$ cat src/rtl/p1v_reset_pkg.sv
// Shared state type, board-level defaults and sizing helpers for the P1V reset controller.
package p1v_reset_pkg;

    typedef enum logic [1:0] {
        POR,
        HOLD,
        STRETCH,
        RUN
    } reset_state_t;

    localparam int         P1V_NUM_SRC         = 2;
    localparam int         P1V_SYNC_STAGES     = 2;
    localparam int         P1V_DEBOUNCE_CYCLES = 8;
    localparam logic [7:0] P1V_DEBOUNCE_MASK   = 8'b0000_0001;
    localparam logic [7:0] P1V_ACTIVE_LOW_MASK = 8'b0000_0010;
    localparam int         P1V_STRETCH_CYCLES  = 16;
    localparam int         P1V_POR_CYCLES      = 32;

    function automatic int cnt_w(input int max_cnt);
        return (max_cnt < 1) ? 1 : $clog2(max_cnt + 1);
    endfunction

    function automatic int max3(input int a, input int b, input int c);
        int m;
        m = (a > b) ? a : b;
        return (m > c) ? m : c;
    endfunction

endpackage

$ cat src/rtl/p1v_reset_ctrl_if.sv
// Board-side reset sources and core-side reset/cause outputs of the P1V reset controller.
interface p1v_reset_ctrl_if #(
    parameter int NUM_SRC = 2
);
    logic [NUM_SRC-1:0] src_in;
    logic               cause_clr;
    logic               res_out;
    logic               resn_out;
    logic [NUM_SRC:0]   res_cause;

    modport master (output src_in, cause_clr, input res_out, resn_out, res_cause);
    modport slave  (input src_in, cause_clr, output res_out, resn_out, res_cause);
endinterface

$ cat src/rtl/p1v_reset_filter.sv
// One reset source: polarity normalise, synchronise, then optionally debounce to a qualified level.
module p1v_reset_filter
    import p1v_reset_pkg::*;
#(
    parameter int SYNC_STAGES     = P1V_SYNC_STAGES,
    parameter int DEBOUNCE_CYCLES = P1V_DEBOUNCE_CYCLES,
    parameter bit DEBOUNCE        = 1'b1,
    parameter bit ACTIVE_LOW      = 1'b0
) (
    input  logic clk,
    input  logic rst,
    input  logic src_i,
    output logic qual_o
);
    logic [SYNC_STAGES-1:0] sync_q;
    logic                   synced;

    // NOTE: the synchroniser resets to the inactive level, so a source already active at power-up
    // still travels the full sync/debounce path before it is seen.
    always_ff @(posedge clk or posedge rst) begin
        if (rst) sync_q <= '0;
        else     sync_q <= {sync_q[SYNC_STAGES-2:0], src_i ^ ACTIVE_LOW};
    end

    assign synced = sync_q[SYNC_STAGES-1];

    if (DEBOUNCE) begin : g_debounce
        localparam int            CW       = cnt_w(DEBOUNCE_CYCLES);
        localparam logic [CW-1:0] DEB_LAST = CW'(DEBOUNCE_CYCLES - 1);

        logic [CW-1:0] cnt_q, cnt_d;
        logic          qual_q, qual_d;

        // NOTE: every always_comb output gets a default first; a missed branch would infer a latch.
        always_comb begin
            cnt_d  = '0;
            qual_d = qual_q;
            if (synced != qual_q) begin
                if (cnt_q == DEB_LAST) qual_d = synced;
                else                   cnt_d  = cnt_q + 1'b1;
            end
        end

        always_ff @(posedge clk or posedge rst) begin
            if (rst) begin
                cnt_q  <= '0;
                qual_q <= 1'b0;
            end else begin
                cnt_q  <= cnt_d;
                qual_q <= qual_d;
            end
        end

        assign qual_o = qual_q;
    end else begin : g_bypass
        assign qual_o = synced;
    end

endmodule

$ cat src/rtl/p1v_reset_ctrl.sv
// P1V reset controller: merges filtered sources, sequences POR/HOLD/STRETCH/RUN, keeps a sticky cause.
module p1v_reset_ctrl
    import p1v_reset_pkg::*;
#(
    parameter int         NUM_SRC         = P1V_NUM_SRC,
    parameter int         SYNC_STAGES     = P1V_SYNC_STAGES,
    parameter int         DEBOUNCE_CYCLES = P1V_DEBOUNCE_CYCLES,
    parameter logic [7:0] DEBOUNCE_MASK   = P1V_DEBOUNCE_MASK,
    parameter logic [7:0] ACTIVE_LOW_MASK = P1V_ACTIVE_LOW_MASK,
    parameter int         STRETCH_CYCLES  = P1V_STRETCH_CYCLES,
    parameter int         POR_CYCLES      = P1V_POR_CYCLES
) (
    input  logic             clock_160,
    input  logic             async_res,
    p1v_reset_ctrl_if.slave  bus
);
    localparam int            CW           = cnt_w(max3(POR_CYCLES, STRETCH_CYCLES, DEBOUNCE_CYCLES));
    localparam logic [CW-1:0] POR_LAST     = CW'(POR_CYCLES - 1);
    localparam logic [CW-1:0] STRETCH_LAST = CW'(STRETCH_CYCLES - 1);

    if (NUM_SRC < 1 || NUM_SRC > 8) begin : g_bad_num_src
        $error("p1v_reset_ctrl: NUM_SRC must be 1..8");
    end
    if (SYNC_STAGES < 2) begin : g_bad_sync
        $error("p1v_reset_ctrl: SYNC_STAGES must be >= 2");
    end
    if (DEBOUNCE_CYCLES < 2) begin : g_bad_debounce
        $error("p1v_reset_ctrl: DEBOUNCE_CYCLES must be >= 2");
    end
    if (STRETCH_CYCLES < 1 || POR_CYCLES < 1) begin : g_bad_hold
        $error("p1v_reset_ctrl: STRETCH_CYCLES and POR_CYCLES must be >= 1");
    end

    logic [NUM_SRC-1:0] qual;
    logic               any_act;

    for (genvar i = 0; i < NUM_SRC; i++) begin : g_src
        p1v_reset_filter #(
            .SYNC_STAGES     (SYNC_STAGES),
            .DEBOUNCE_CYCLES (DEBOUNCE_CYCLES),
            .DEBOUNCE        (DEBOUNCE_MASK[i]),
            .ACTIVE_LOW      (ACTIVE_LOW_MASK[i])
        ) u_filter (
            .clk    (clock_160),
            .rst    (async_res),
            .src_i  (bus.src_in[i]),
            .qual_o (qual[i])
        );
    end

    assign any_act = |qual;

    reset_state_t     state_q, state_d;
    logic [CW-1:0]    cnt_q, cnt_d;
    logic             res_q, resn_q;
    logic [NUM_SRC:0] cause_q, cause_d;

    // The shared counter only advances in POR and STRETCH and never passes its terminal value.
    always_comb begin
        state_d = state_q;
        cnt_d   = '0;
        unique case (state_q)
            POR: begin
                if (cnt_q == POR_LAST) state_d = any_act ? HOLD : RUN;
                else                   cnt_d   = cnt_q + 1'b1;
            end
            HOLD: begin
                if (!any_act) state_d = STRETCH;
            end
            STRETCH: begin
                if (any_act)                    state_d = HOLD;
                else if (cnt_q == STRETCH_LAST) state_d = RUN;
                else                            cnt_d   = cnt_q + 1'b1;
            end
            RUN: begin
                if (any_act) state_d = HOLD;
            end
            default: state_d = POR;
        endcase
    end

    always_comb begin
        cause_d              = bus.cause_clr ? '0 : cause_q;
        cause_d[NUM_SRC-1:0] = cause_d[NUM_SRC-1:0] | qual;
    end

    // NOTE: res and resn are two flops fed from state_d, so both switch on the same edge without a gate after them.
    always_ff @(posedge clock_160 or posedge async_res) begin
        if (async_res) begin
            state_q <= POR;
            cnt_q   <= '0;
            res_q   <= 1'b1;
            resn_q  <= 1'b0;
            cause_q <= {1'b1, {NUM_SRC{1'b0}}};
        end else begin
            state_q <= state_d;
            cnt_q   <= cnt_d;
            res_q   <= (state_d != RUN);
            resn_q  <= (state_d == RUN);
            cause_q <= cause_d;
        end
    end

    assign bus.res_out   = res_q;
    assign bus.resn_out  = resn_q;
    assign bus.res_cause = cause_q;

endmodule

$ cat src/flat_wrapper.sv
// flat-port wrapper written by rule: the top's interface ports become plain ports
module p1v_reset_ctrl_flat import p1v_reset_pkg::*;
#(
    parameter int         NUM_SRC         = P1V_NUM_SRC,
    parameter int         SYNC_STAGES     = P1V_SYNC_STAGES,
    parameter int         DEBOUNCE_CYCLES = P1V_DEBOUNCE_CYCLES,
    parameter logic [7:0] DEBOUNCE_MASK   = P1V_DEBOUNCE_MASK,
    parameter logic [7:0] ACTIVE_LOW_MASK = P1V_ACTIVE_LOW_MASK,
    parameter int         STRETCH_CYCLES  = P1V_STRETCH_CYCLES,
    parameter int         POR_CYCLES      = P1V_POR_CYCLES
)
  (clock_160, async_res, bus_src_in, bus_cause_clr, bus_res_out, bus_resn_out, bus_res_cause);
  p1v_reset_ctrl_if #(.NUM_SRC(NUM_SRC)) bus_i ();
  input  logic clock_160;
  input  logic async_res;
  input wire logic [$bits(bus_i.src_in)-1:0] bus_src_in;
  input wire logic [$bits(bus_i.cause_clr)-1:0] bus_cause_clr;
  output wire logic [$bits(bus_i.res_out)-1:0] bus_res_out;
  output wire logic [$bits(bus_i.resn_out)-1:0] bus_resn_out;
  output wire logic [$bits(bus_i.res_cause)-1:0] bus_res_cause;
  assign bus_i.src_in = bus_src_in;
  assign bus_i.cause_clr = bus_cause_clr;
  assign bus_res_out = bus_i.res_out;
  assign bus_resn_out = bus_i.resn_out;
  assign bus_res_cause = bus_i.res_cause;
  p1v_reset_ctrl #(.NUM_SRC(NUM_SRC), .SYNC_STAGES(SYNC_STAGES), .DEBOUNCE_CYCLES(DEBOUNCE_CYCLES), .DEBOUNCE_MASK(DEBOUNCE_MASK), .ACTIVE_LOW_MASK(ACTIVE_LOW_MASK), .STRETCH_CYCLES(STRETCH_CYCLES), .POR_CYCLES(POR_CYCLES)) u_core (.clock_160(clock_160), .async_res(async_res), .bus(bus_i));
endmodule
$ cat config.mk
export PLATFORM = asap7
export DESIGN_NAME = p1v_reset_ctrl_flat
export DESIGN_NICKNAME = d
export VERILOG_FILES = /design/src/rtl/p1v_reset_pkg.sv /design/src/rtl/p1v_reset_ctrl_if.sv /design/src/rtl/p1v_reset_filter.sv /design/src/rtl/p1v_reset_ctrl.sv /design/src/flat_wrapper.sv
export SDC_FILE = /design/constraint.sdc
export NUM_CORES = 1
export LEC_CHECK = 0
export BUFFER_PORTS_ARGS = -buffer_cell BUFx2_ASAP7_75t_R
export CAP_MARGIN = 20
export CORE_MARGIN = 3
export CORE_UTILIZATION = 55
export CORNER = BC
export CTS_CLUSTER_DIAMETER = 8
export DETAILED_ROUTE_END_ITERATION = 10
export PLACE_DENSITY = 0.8
export SLEW_MARGIN = 20
export SYNTH_ARGS = -nofsm -noshare
export SYNTH_HDL_FRONTEND = slang
export SYNTH_SLANG_ARGS = --single-unit
$ cat constraint.sdc
# times in ps, capacitances in fF
create_clock -name clock_160 -period 220 [get_ports clock_160]
set_clock_uncertainty 20 [all_clocks]
set_input_delay 11 -clock clock_160 [delete_from_list [all_inputs] [get_ports clock_160]]
set_output_delay 11 -clock clock_160 [all_outputs]
set_load 10 [all_outputs]
==> impl_metrics.py, run 1 <==
metrics = {
    "clocking": {
        "clock_latency_ps": 35,
        "cts_tree": "done",
        "htree_num_levels": 1,
        "hold_buffers": 18,
        "clock-root-buffer": "BUFx2",
        "cts.repair.resized": 0,
        "post-cts-setup-buffers": 0,
        "clockBufferDepth": 2,
        "path_clk_slew_ps": 28,
        "clock_sinks": 22,
        "cts_buffers": 3,
    },
    "route": {
        "final_antenna_net_count": 0,
        "drt_iter0_drc": 38,
        "firstDrtPassIters": 2,
        "vias": 910,
        "vias_per_cell": 5.29,
        "highest-signal-layer": "M5",
        "dr_wl_m4_um": 21,
        "wirelength_um": 241,
        "wl_per_cell_um": 1.40,
        "wl_m2_um": 91,
        "m3_length_um": 122,
        "remaining_drc_errors": 0,
    },
    "synthesis": {
        "yosys.area.top_type": "DFFASRHQNx1",
        "syn_inst": 86,
        "netlist_top_cells_area": "DFFASRHQNx1, XOR2x2, INVx1",
        "yosysTopAreaCellShare_pct": 58.2,
        "synth_seq_cells": 22,
        "yosys_warnings": 1,
        "synth_cell_types": 25,
        "synth_ff_type": "DFFASRHQNx1",
        "ys_seq_area_share_pct": 58.2,
        "synth.cell_area_um2": 14.3,
        "async_reset_ff_share_pct": 100,
        "avgSynthCellArea_um2": 0.167,
    },
    "die": {
        "fp.dieH_um": 11.1,
        "die_w_um": 11.1,
        "dieArea_um2": 123,
        "core_um2": 24.7,
        "io_pins": 10,
        "row_count": 18,
        "start_util_pct": 58.1,
    },
    "global_routing": {
        "grt_util_all_layers_pct": 2.49,
        "grt_pass1_wl_um": 399,
        "grt_max_degree": 14,
        "grt_overflow": 0,
        "grt_pass1_vias": 883,
    },
    "timing": {
        "fin_crit_sh_pct": 84.2,
        "drv_slew": 0,
        "worst_pin_slew_ps": 53.3,
        "min_period_ps": 185,
        "max_slew_margin_pct": 83.3,
        "rsz0062_at_grt": "no",
        "hold_violations": 0,
        "tns_ps": 0,
        "fmax_ghz": 5.40,
        "setup_violations": 0,
    },
    "power": {
        "p_leak_nw": 7.70,
        "irDropWorstVdd_v": 0.0102,
        "p_per_area_nw_per_um2": 23200,
        "total_power_w": 0.000427,
    },
    "hold_path": {
        "hold_class": "input pin to flip-flop",
    },
    "finish": {
        "layout-drive-gt1-share_pct": 36.8,
        "multi_input_area_um2": 5.16,
        "final_cell_mix": "BUFx2, DFFASRHQNx1, TIEHIx1",
        "fill_cells": 121,
        "register_area_um2": 8.34,
        "layout_commonest_cell": "BUFx2",
        "n_antenna_cell": 0,
        "syn_to_final_growth_pct": 28.6,
        "fin_nets": 142,
    },
    "setup_path": {
        "setup.worst_path.end_class": "flip-flop",
        "cp.arrival_ps": 190,
        "cp.required_ps": 225,
        "start_kind": "flip-flop",
        "critPathMaxFanout": 6,
        "critPathKind": "flip-flop to flip-flop",
    },
    "run_status": {
        "status": "completed",
    },
    "placement": {
        "routabilityCongestion": 0.493,
        "portBuffers": 9,
        "dp_hpwl_um": 173,
    },
    "job": {
        "max_cap_viol_count": 0,
    },
}
==> path summary, 6_finish.rpt <==
kind	startpoint	endpoint	slack [ps]	cells after the start
max	u_core.cnt_q[0]	u_core.cnt_q[5]	35	3
min	bus_src_in[1]	u_core.g_src[1].u_filter.sync_q[0]	2	6
max reg2reg	u_core.cnt_q[0]	u_core.cnt_q[5]	35	3
min reg2reg	u_core.g_src[0].u_filter.sync_q[0]	u_core.g_src[0].u_filter.sync_q[1]	13	1
max in group asynchronous	async_res	u_core.bus.res_out	147	6
min in group asynchronous	async_res	u_core.g_src[0].u_filter.g_debounce.cnt_q[3]	4	6
==> where the power goes <==
part | switching [W] | internal (W)
Sequential | 0.0000468 | 0.000158
Clock | 0.0000473 | 0.0000213
Combinational | 0.0000748 | 0.0000788
==> worst max-delay path, cell delays in order, from the launching register on <==
cell	delay (ps)
DFFASRHQNx1	61
OR5x1	50
OR4x2	35
AOI21x1	8
==> area by class of cell <==
cell class / instances / area share (%)
Clock buffer: 3 / 1.19
Clock inverter: 1 / 0.396
Inverter: 13 / 3.09
Multi-Input combinational cell: 47 / 28.0
Sequential cell: 22 / 45.3
Tap cell: 36 / 5.70
Tie cell: 22 / 5.22
Timing Repair Buffer: 28 / 11.2
==> metrics by stage <==
step | hold WS [ps] | utilization (%) | worst slack (ps) | std cells | area [um^2]
after CTS | 0.488 | 74.7 | 35.6 | 172 | 18.4
after global routing | 2.02 | 74.7 | 29.8 | 172 | 18.4
after global placement | -7.86 | 68.2 | 39.7 | 150 | 16.8
final | 1.97 | 74.7 | 34.8 | 172 | 18.4
after detailed placement | -7.72 | 68.2 | 37.7 | 150 | 16.8
after floorplan | -19.0 | - | 43.3 | 107 | 15.3
==> state kept, by name (all words and copies together), names as in the netlist <==
signal,flops
u_core.g_src.u_filter.g_debounce.cnt_q,4
u_core.state_q,2
u_core.g_src.u_filter.sync_q,4
u_core.bus.resn_out,1
u_core.cnt_q,6
u_core.bus.res_out,1
u_core.bus.res_cause,3
u_core.g_src.u_filter.qual_o,1
==> cell families (layout without fill, tap and decap cells) <==
kind of cell | after synthesis | in the layout | synth area share (%)
AO/OA/AOI/OAI | 17 | 17 | 14.2
XOR/XNOR | 4 | 4 | 4.48
buffers and inverters | 16 | 45 | 5.49
flip-flops | 22 | 22 | 58.2
other | 1 | 22 | 0.305
AND/OR/NAND/NOR | 26 | 26 | 17.3
==> routing by layer <==
layer,GRT usage [%],vias up
M7,0,-
M6,0,0
M5,0.754,0
M4,1.20,6
M3,4.77,46
M2,5.39,496
M1,-,362
==> Yosys cell counts (all sizes together), types with 2 or more instances <==
cell type and n:
DFFASRHQN 22, INV 13, AND3 6, OAI21 4
XOR2 4, AND2 3, AO21 3, AOI21 3
BUF 3, NAND2 3, NOR2 3, OA211 3
OR4 3, AND4 2, OA21 2, OR2 2
OR3 2
(Power assumes the default switching activity.)
==> run 2: changes to the inputs <==
clock period = 180 ps   (was 220 ps; I/O delays follow)
==> run 2 against run 1 <==
Fmax rose by 8.4%. Register-to-register slack got worse by 26 ps. Global-route usage barely moved. Count of clock-buffer cells in the layout rose by 1. Die area did not move. Critical path type unchanged. Critical endpoint is now u_core.cnt_q[4]. Largest cell class unchanged.
==> impl_metrics.py, run 2 (same netlist as run 1, synthesis figures left out) <==
metrics = {
    "run_status": {
        "status": "completed",
    },
    "power": {
        "swShare_pct": 36.9,
        "p_leak_nw": 8.50,
        "irDropWorstVdd_v": 0.0125,
        "power_frac_comb_pct": 40.4,
        "p_int_w": 0.000355,
        "power_frac_seq_pct": 41.4,
        "switchingPower_w": 0.000208,
        "p_per_area_nw_per_um2": 29400,
        "p_clk_share_pct": 18.2,
    },
    "clocking": {
        "cts_buffers": 3,
        "clock_latency_ps": 35,
        "clockBufferDepth": 2,
        "htree_num_levels": 1,
        "path_clk_slew_ps": 27,
        "cts.repair.resized": 0,
        "clock-root-buffer": "BUFx2",
        "cts_tree": "done",
        "clock_sinks": 22,
        "post-cts-setup-buffers": 0,
    },
    "timing": {
        "worst_pin_slew_ps": 52.9,
        "hold_violations": 0,
        "max_slew_margin_pct": 83.5,
        "drv_slew": 0,
        "setup_violations": 0,
        "holdWs_ps": 2.56,
        "rsz0062_at_grt": "no",
        "fmax_ghz": 5.86,
        "fin_crit_sh_pct": 94.9,
        "min_period_ps": 171,
        "tns_ps": 0,
    },
    "hold_path": {
        "hold_class": "input pin to asynchronous set/reset pin",
    },
    "route": {
        "vias": 944,
        "wl_m2_um": 91,
        "vias_per_cell": 5.27,
        "wirelength_um": 242,
        "remaining_drc_errors": 0,
        "wl_per_cell_um": 1.35,
        "drt_iter0_drc": 33,
        "firstDrtPassIters": 2,
        "final_antenna_net_count": 0,
        "dr_wl_m4_um": 25,
        "m3_length_um": 120,
    },
    "finish": {
        "max_flop_register": "u_core.cnt_q",
        "final_cells": 179,
        "final_core_util_pct": 77.5,
        "fin_nets": 149,
        "final_cell_mix": "BUFx2, DFFASRHQNx1, TIEHIx1",
        "layout_commonest_cell": "BUFx2",
        "n_antenna_cell": 0,
        "reg_top3": "u_core.cnt_q (6), u_core.g_src.u_filter.g_debounce.cnt_q (4), u_core.g_src.u_filter.sync_q (4)",
        "layout-drive-gt1-share_pct": 39.9,
        "largest_reg_flops": 6,
        "syn_to_final_growth_pct": 33.5,
    },
    "die": {
        "core_um2": 24.7,
        "io_pins": 10,
        "start_util_pct": 58.1,
        "fp.dieH_um": 11.1,
        "dieArea_um2": 123,
        "row_count": 18,
        "die_w_um": 11.1,
    },
    "global_routing": {
        "grt_max_degree": 16,
        "grt_overflow": 0,
        "grt_pass1_wl_um": 409,
        "grt_pass1_vias": 905,
        "grt_util_all_layers_pct": 2.54,
    },
    "job": {
        "max_cap_viol_count": 0,
    },
    "setup_path": {
        "cp-endpoint": "u_core.cnt_q[4]",
        "r2r_slack_ps": 9,
        "cp.required_ps": 182,
        "setup.worst_path.end_class": "flip-flop",
        "setup.worst_path.start": "u_core.cnt_q[2]",
        "max_stage_delay_ps": 46,
        "regToRegEndpoint": "u_core.cnt_q[4]",
        "regToRegStartpoint": "u_core.cnt_q[2]",
        "cp_slowest_cell": "DFFASRHQNx1",
        "cp.arrival_ps": 173,
        "start_kind": "flip-flop",
        "path_cells": "BUFx3 > OR4x1 > NAND2x1 > AND4x2",
        "critPathMaxFanout": 4,
        "critPathKind": "flip-flop to flip-flop",
        "ff2ff_path_depth": 4,
    },
    "placement": {
        "portBuffers": 9,
        "placed_cells": 156,
        "dp_hpwl_um": 181,
        "routabilityCongestion": 0.499,
    },
}
-- run 2: layout make-up --
| type | instances | area [um^2] |
|---|---|---|
| clock buffer | 4 | 0.394 |
| tie | 22 | 0.962 |
| sequential | 22 | 8.34 |
| timing repair buffer | 35 | 2.65 |
| multi-input combinational | 47 | 5.16 |
| tap | 36 | 1.05 |
| fill | 129 | 5.54 |
| inverter | 13 | 0.569 |
-- run 2: worst min path at each step --
stage / from / to / slack [ps] / depth (start not counted)
floorplan: bus_src_in[0] / u_core.g_src[0].u_filter.sync_q[0] / -21 / 0
global placement: bus_src_in[0] / u_core.g_src[0].u_filter.sync_q[0] / -10 / 1
detailed placement: bus_src_in[0] / u_core.g_src[0].u_filter.sync_q[0] / -10 / 1
CTS: async_res / u_core.bus.res_cause[1] / 3 / 6
global route: async_res / u_core.bus.res_cause[1] / 5 / 6
finish: async_res / u_core.bus.res_cause[1] / 3 / 6
-- run 2: power by group through the flow --
stage	registers (W)	logic, W	clock network, W
finish	0.000233	0.000227	0.000103
global route	0.000236	0.000237	0.000109
CTS	0.000233	0.000228	0.000103
detailed placement	0.000238	0.000215	0
global placement	0.000237	0.000211	0
floorplan	0.000228	0.000183	0
-- run 2: per-stage QoR --
step,area [um^2],power (W),setup slack (ps)
6_report,19.1,0.000563,9.23
5_1_grt,19.1,0.000582,5.83
4_1_cts,19.1,0.000564,9.49
3_5_place_dp,17.4,0.000452,12.9
3_3_place_gp,17.4,0.000448,11.7
2_1_floorplan,15.3,0.000411,3.28
-- run 2: repair_timing --
item / 4_1_cts / 5_1_grt
setup endpoints to repair: 0 / 0
hold buffers: 19 / 0
hold endpoints to repair: 27 / 0
-- run 2: worst max-delay path: cells and delay by family (launching register included) --
kind / cells / cell delay (ps)
and+or+nand+nor: 3 / 73
buffers and inverters: 1 / 18
DFF: 1 / 46
-- run 2: metal layers --
layer  part of all wire, %  vias up  track usage, %
M1                       -      376               -
M2                      38      518            5.50
M3                      50       45            4.94
M4                      10        5            1.20
M5                     2.1        0           0.655
M6                       0        0               0
M7                       0        -               0
==> run 3: changes to the inputs <==
CORE_UTILIZATION = 57   (was 55)
PLACE_DENSITY = 0.83   (was 0.8)
==> run 3 against run 2 <==
Global-route usage rose by 0.21 points. Count of clock-buffer cells in the layout down 1. Combinational power decreased by 5%. Critical path depth unchanged. Die area shrank 1.6%. Clock power is 18% lower. Largest power group unchanged. Highest routed layer unchanged.
==> impl_metrics.py, run 3 (same netlist as run 1, synthesis figures left out) <==
metrics = {
    "run_status": {
        "status": "completed",
    },
    "setup_path": {
        "critPathMaxFanout": 4,
        "critPathKind": "flip-flop to flip-flop",
        "start_kind": "flip-flop",
        "cp.arrival_ps": 188,
        "cp.required_ps": 192,
        "setup.worst_path.end_class": "flip-flop",
    },
    "route": {
        "firstDrtPassIters": 2,
        "remaining_drc_errors": 0,
        "wl_per_cell_um": 1.52,
        "drt_iter0_drc": 9,
        "vias": 977,
        "vias_per_cell": 5.55,
        "final_antenna_net_count": 0,
        "wirelength_um": 268,
    },
    "finish": {
        "reg_top3": "u_core.cnt_q (6), u_core.g_src.u_filter.g_debounce.cnt_q (4), u_core.g_src.u_filter.sync_q (4)",
        "n_antenna_cell": 0,
        "final_cell_mix": "BUFx2, DFFASRHQNx1, TIEHIx1",
        "syn_to_final_growth_pct": 31.7,
        "largest_reg_flops": 6,
        "max_flop_register": "u_core.cnt_q",
        "layout_commonest_cell": "BUFx2",
        "layout-drive-gt1-share_pct": 39.4,
        "fin_nets": 148,
    },
    "clocking": {
        "cts_tree": "done",
        "clock-root-buffer": "BUFx2",
        "htree_num_levels": 1,
        "cts_buffers": 3,
        "clock_sinks": 22,
        "clock_latency_ps": 36,
        "clockBufferDepth": 2,
        "path_clk_slew_ps": 29,
    },
    "timing": {
        "hold_violations": 0,
        "setup_violations": 0,
        "tns_ps": 0,
        "rsz0062_at_grt": "no",
        "min_period_ps": 176,
        "drv_slew": 0,
        "fin_crit_sh_pct": 97.9,
        "fmax_ghz": 5.67,
        "max_slew_margin_pct": 83.9,
        "worst_pin_slew_ps": 51.5,
    },
    "placement": {
        "portBuffers": 9,
        "routabilityCongestion": 0.492,
        "dp_hpwl_um": 176,
    },
    "die": {
        "die_w_um": 11.0,
        "start_util_pct": 62.9,
        "row_count": 17,
        "dieArea_um2": 121,
        "fp.dieH_um": 11.0,
        "core_um2": 22.8,
        "io_pins": 10,
    },
    "power": {
        "power_frac_seq_pct": 44.6,
        "p_clk_share_pct": 15.6,
        "p_per_area_nw_per_um2": 28600,
        "switchingPower_w": 0.000211,
        "p_int_w": 0.000328,
        "p_leak_nw": 8.33,
        "irDropWorstVdd_v": 0.0139,
        "power_frac_comb_pct": 39.9,
        "swShare_pct": 39.2,
        "total_power_w": 0.000540,
    },
    "hold_path": {
        "hold_class": "input pin to asynchronous set/reset pin",
    },
    "job": {
        "max_cap_viol_count": 0,
    },
    "global_routing": {
        "grt_pass1_wl_um": 435,
        "grt_max_degree": 14,
        "grt_pass1_vias": 945,
        "grt_overflow": 0,
        "grt_util_all_layers_pct": 2.74,
    },
}
[run 3: changes by cell type in the layout (fill, tap and decap cells not counted)]
| cell | delta |
|---|---|
| INVx3 | +1 |
| BUFx8 | -1 |
| BUFx3 | -1 |
[run 3: final timing paths]
path | depth (start not counted) | start | slack (ps) | to
worst max-delay path | 4 | u_core.cnt_q[2] | 4 | u_core.cnt_q[3]
worst min-delay path | 6 | async_res | 3 | u_core.g_src[0].u_filter.g_debounce.cnt_q[1]
worst max register to register | 4 | u_core.cnt_q[2] | 4 | u_core.cnt_q[3]
worst min register to register | 1 | u_core.g_src[0].u_filter.sync_q[0] | 12 | u_core.g_src[0].u_filter.sync_q[1]
max in group asynchronous | 6 | async_res | 107 | u_core.bus.res_out
min in group clock_160 | 6 | bus_cause_clr | 6 | u_core.bus.res_cause[1]
[run 3: area by class of cell]
type                    instances  area (um^2)
fillers                       103         3.92
well taps                      34        0.991
tie cells                      22        0.962
clock buffers                   3        0.219
repair buffers                 34         2.57
clock inverters                 1       0.0729
multi-input cells              47         5.16
flip-flops and latches         22         8.34
inverters                      13        0.569
[run 3: power groups by stage]
| stage | combinational (W) | clock [W] | sequential, W |
|---|---|---|---|
| 2_1_floorplan | 0.000183 | 0 | 0.000228 |
| 3_3_place_gp | 0.000197 | 0 | 0.000244 |
| 5_1_grt | 0.000223 | 0.0000887 | 0.000244 |
| 3_5_place_dp | 0.000199 | 0 | 0.000245 |
| 6_report | 0.000215 | 0.0000841 | 0.000241 |
| 4_1_cts | 0.000212 | 0.0000831 | 0.000240 |
[run 3: repair_timing]
action,in CTS,in global routing
setup buffers,0,0
endpoints found under the hold margin,27,0
gates resized for setup,0,0
hold buffers,19,0
[run 3: critical path, cell delays in order, from the launching register on]
cell and delay [ps]:
DFFASRHQNx1 47, BUFx3 19, OR4x1 36, OA211x2 26
OA211x2 23
[run 3: layer usage]
layer	routed length [um]	vias to the layer above	GRT usage (%)
M7	0	-	0
M6	0	0	0
M5	4	0	0.626
M4	22	6	1.18
M3	140	40	5.87
M2	100	557	5.51
M1	-	374	-
[run 3: stage by stage]
step           std cells  cell area (um^2)  hold slack, ps  util, %  worst slack, ps
2_1_floorplan        107              15.3           -21.0        -             3.28
3_3_place_gp         153              17.2           -9.86     75.4             12.4
3_5_place_dp         153              17.2           -9.65     75.4             10.9
4_1_cts              176              18.9            3.39     82.8             7.01
5_1_grt              176              18.9            4.79     82.8            0.685
6_report             176              18.9            2.99     82.8             3.75
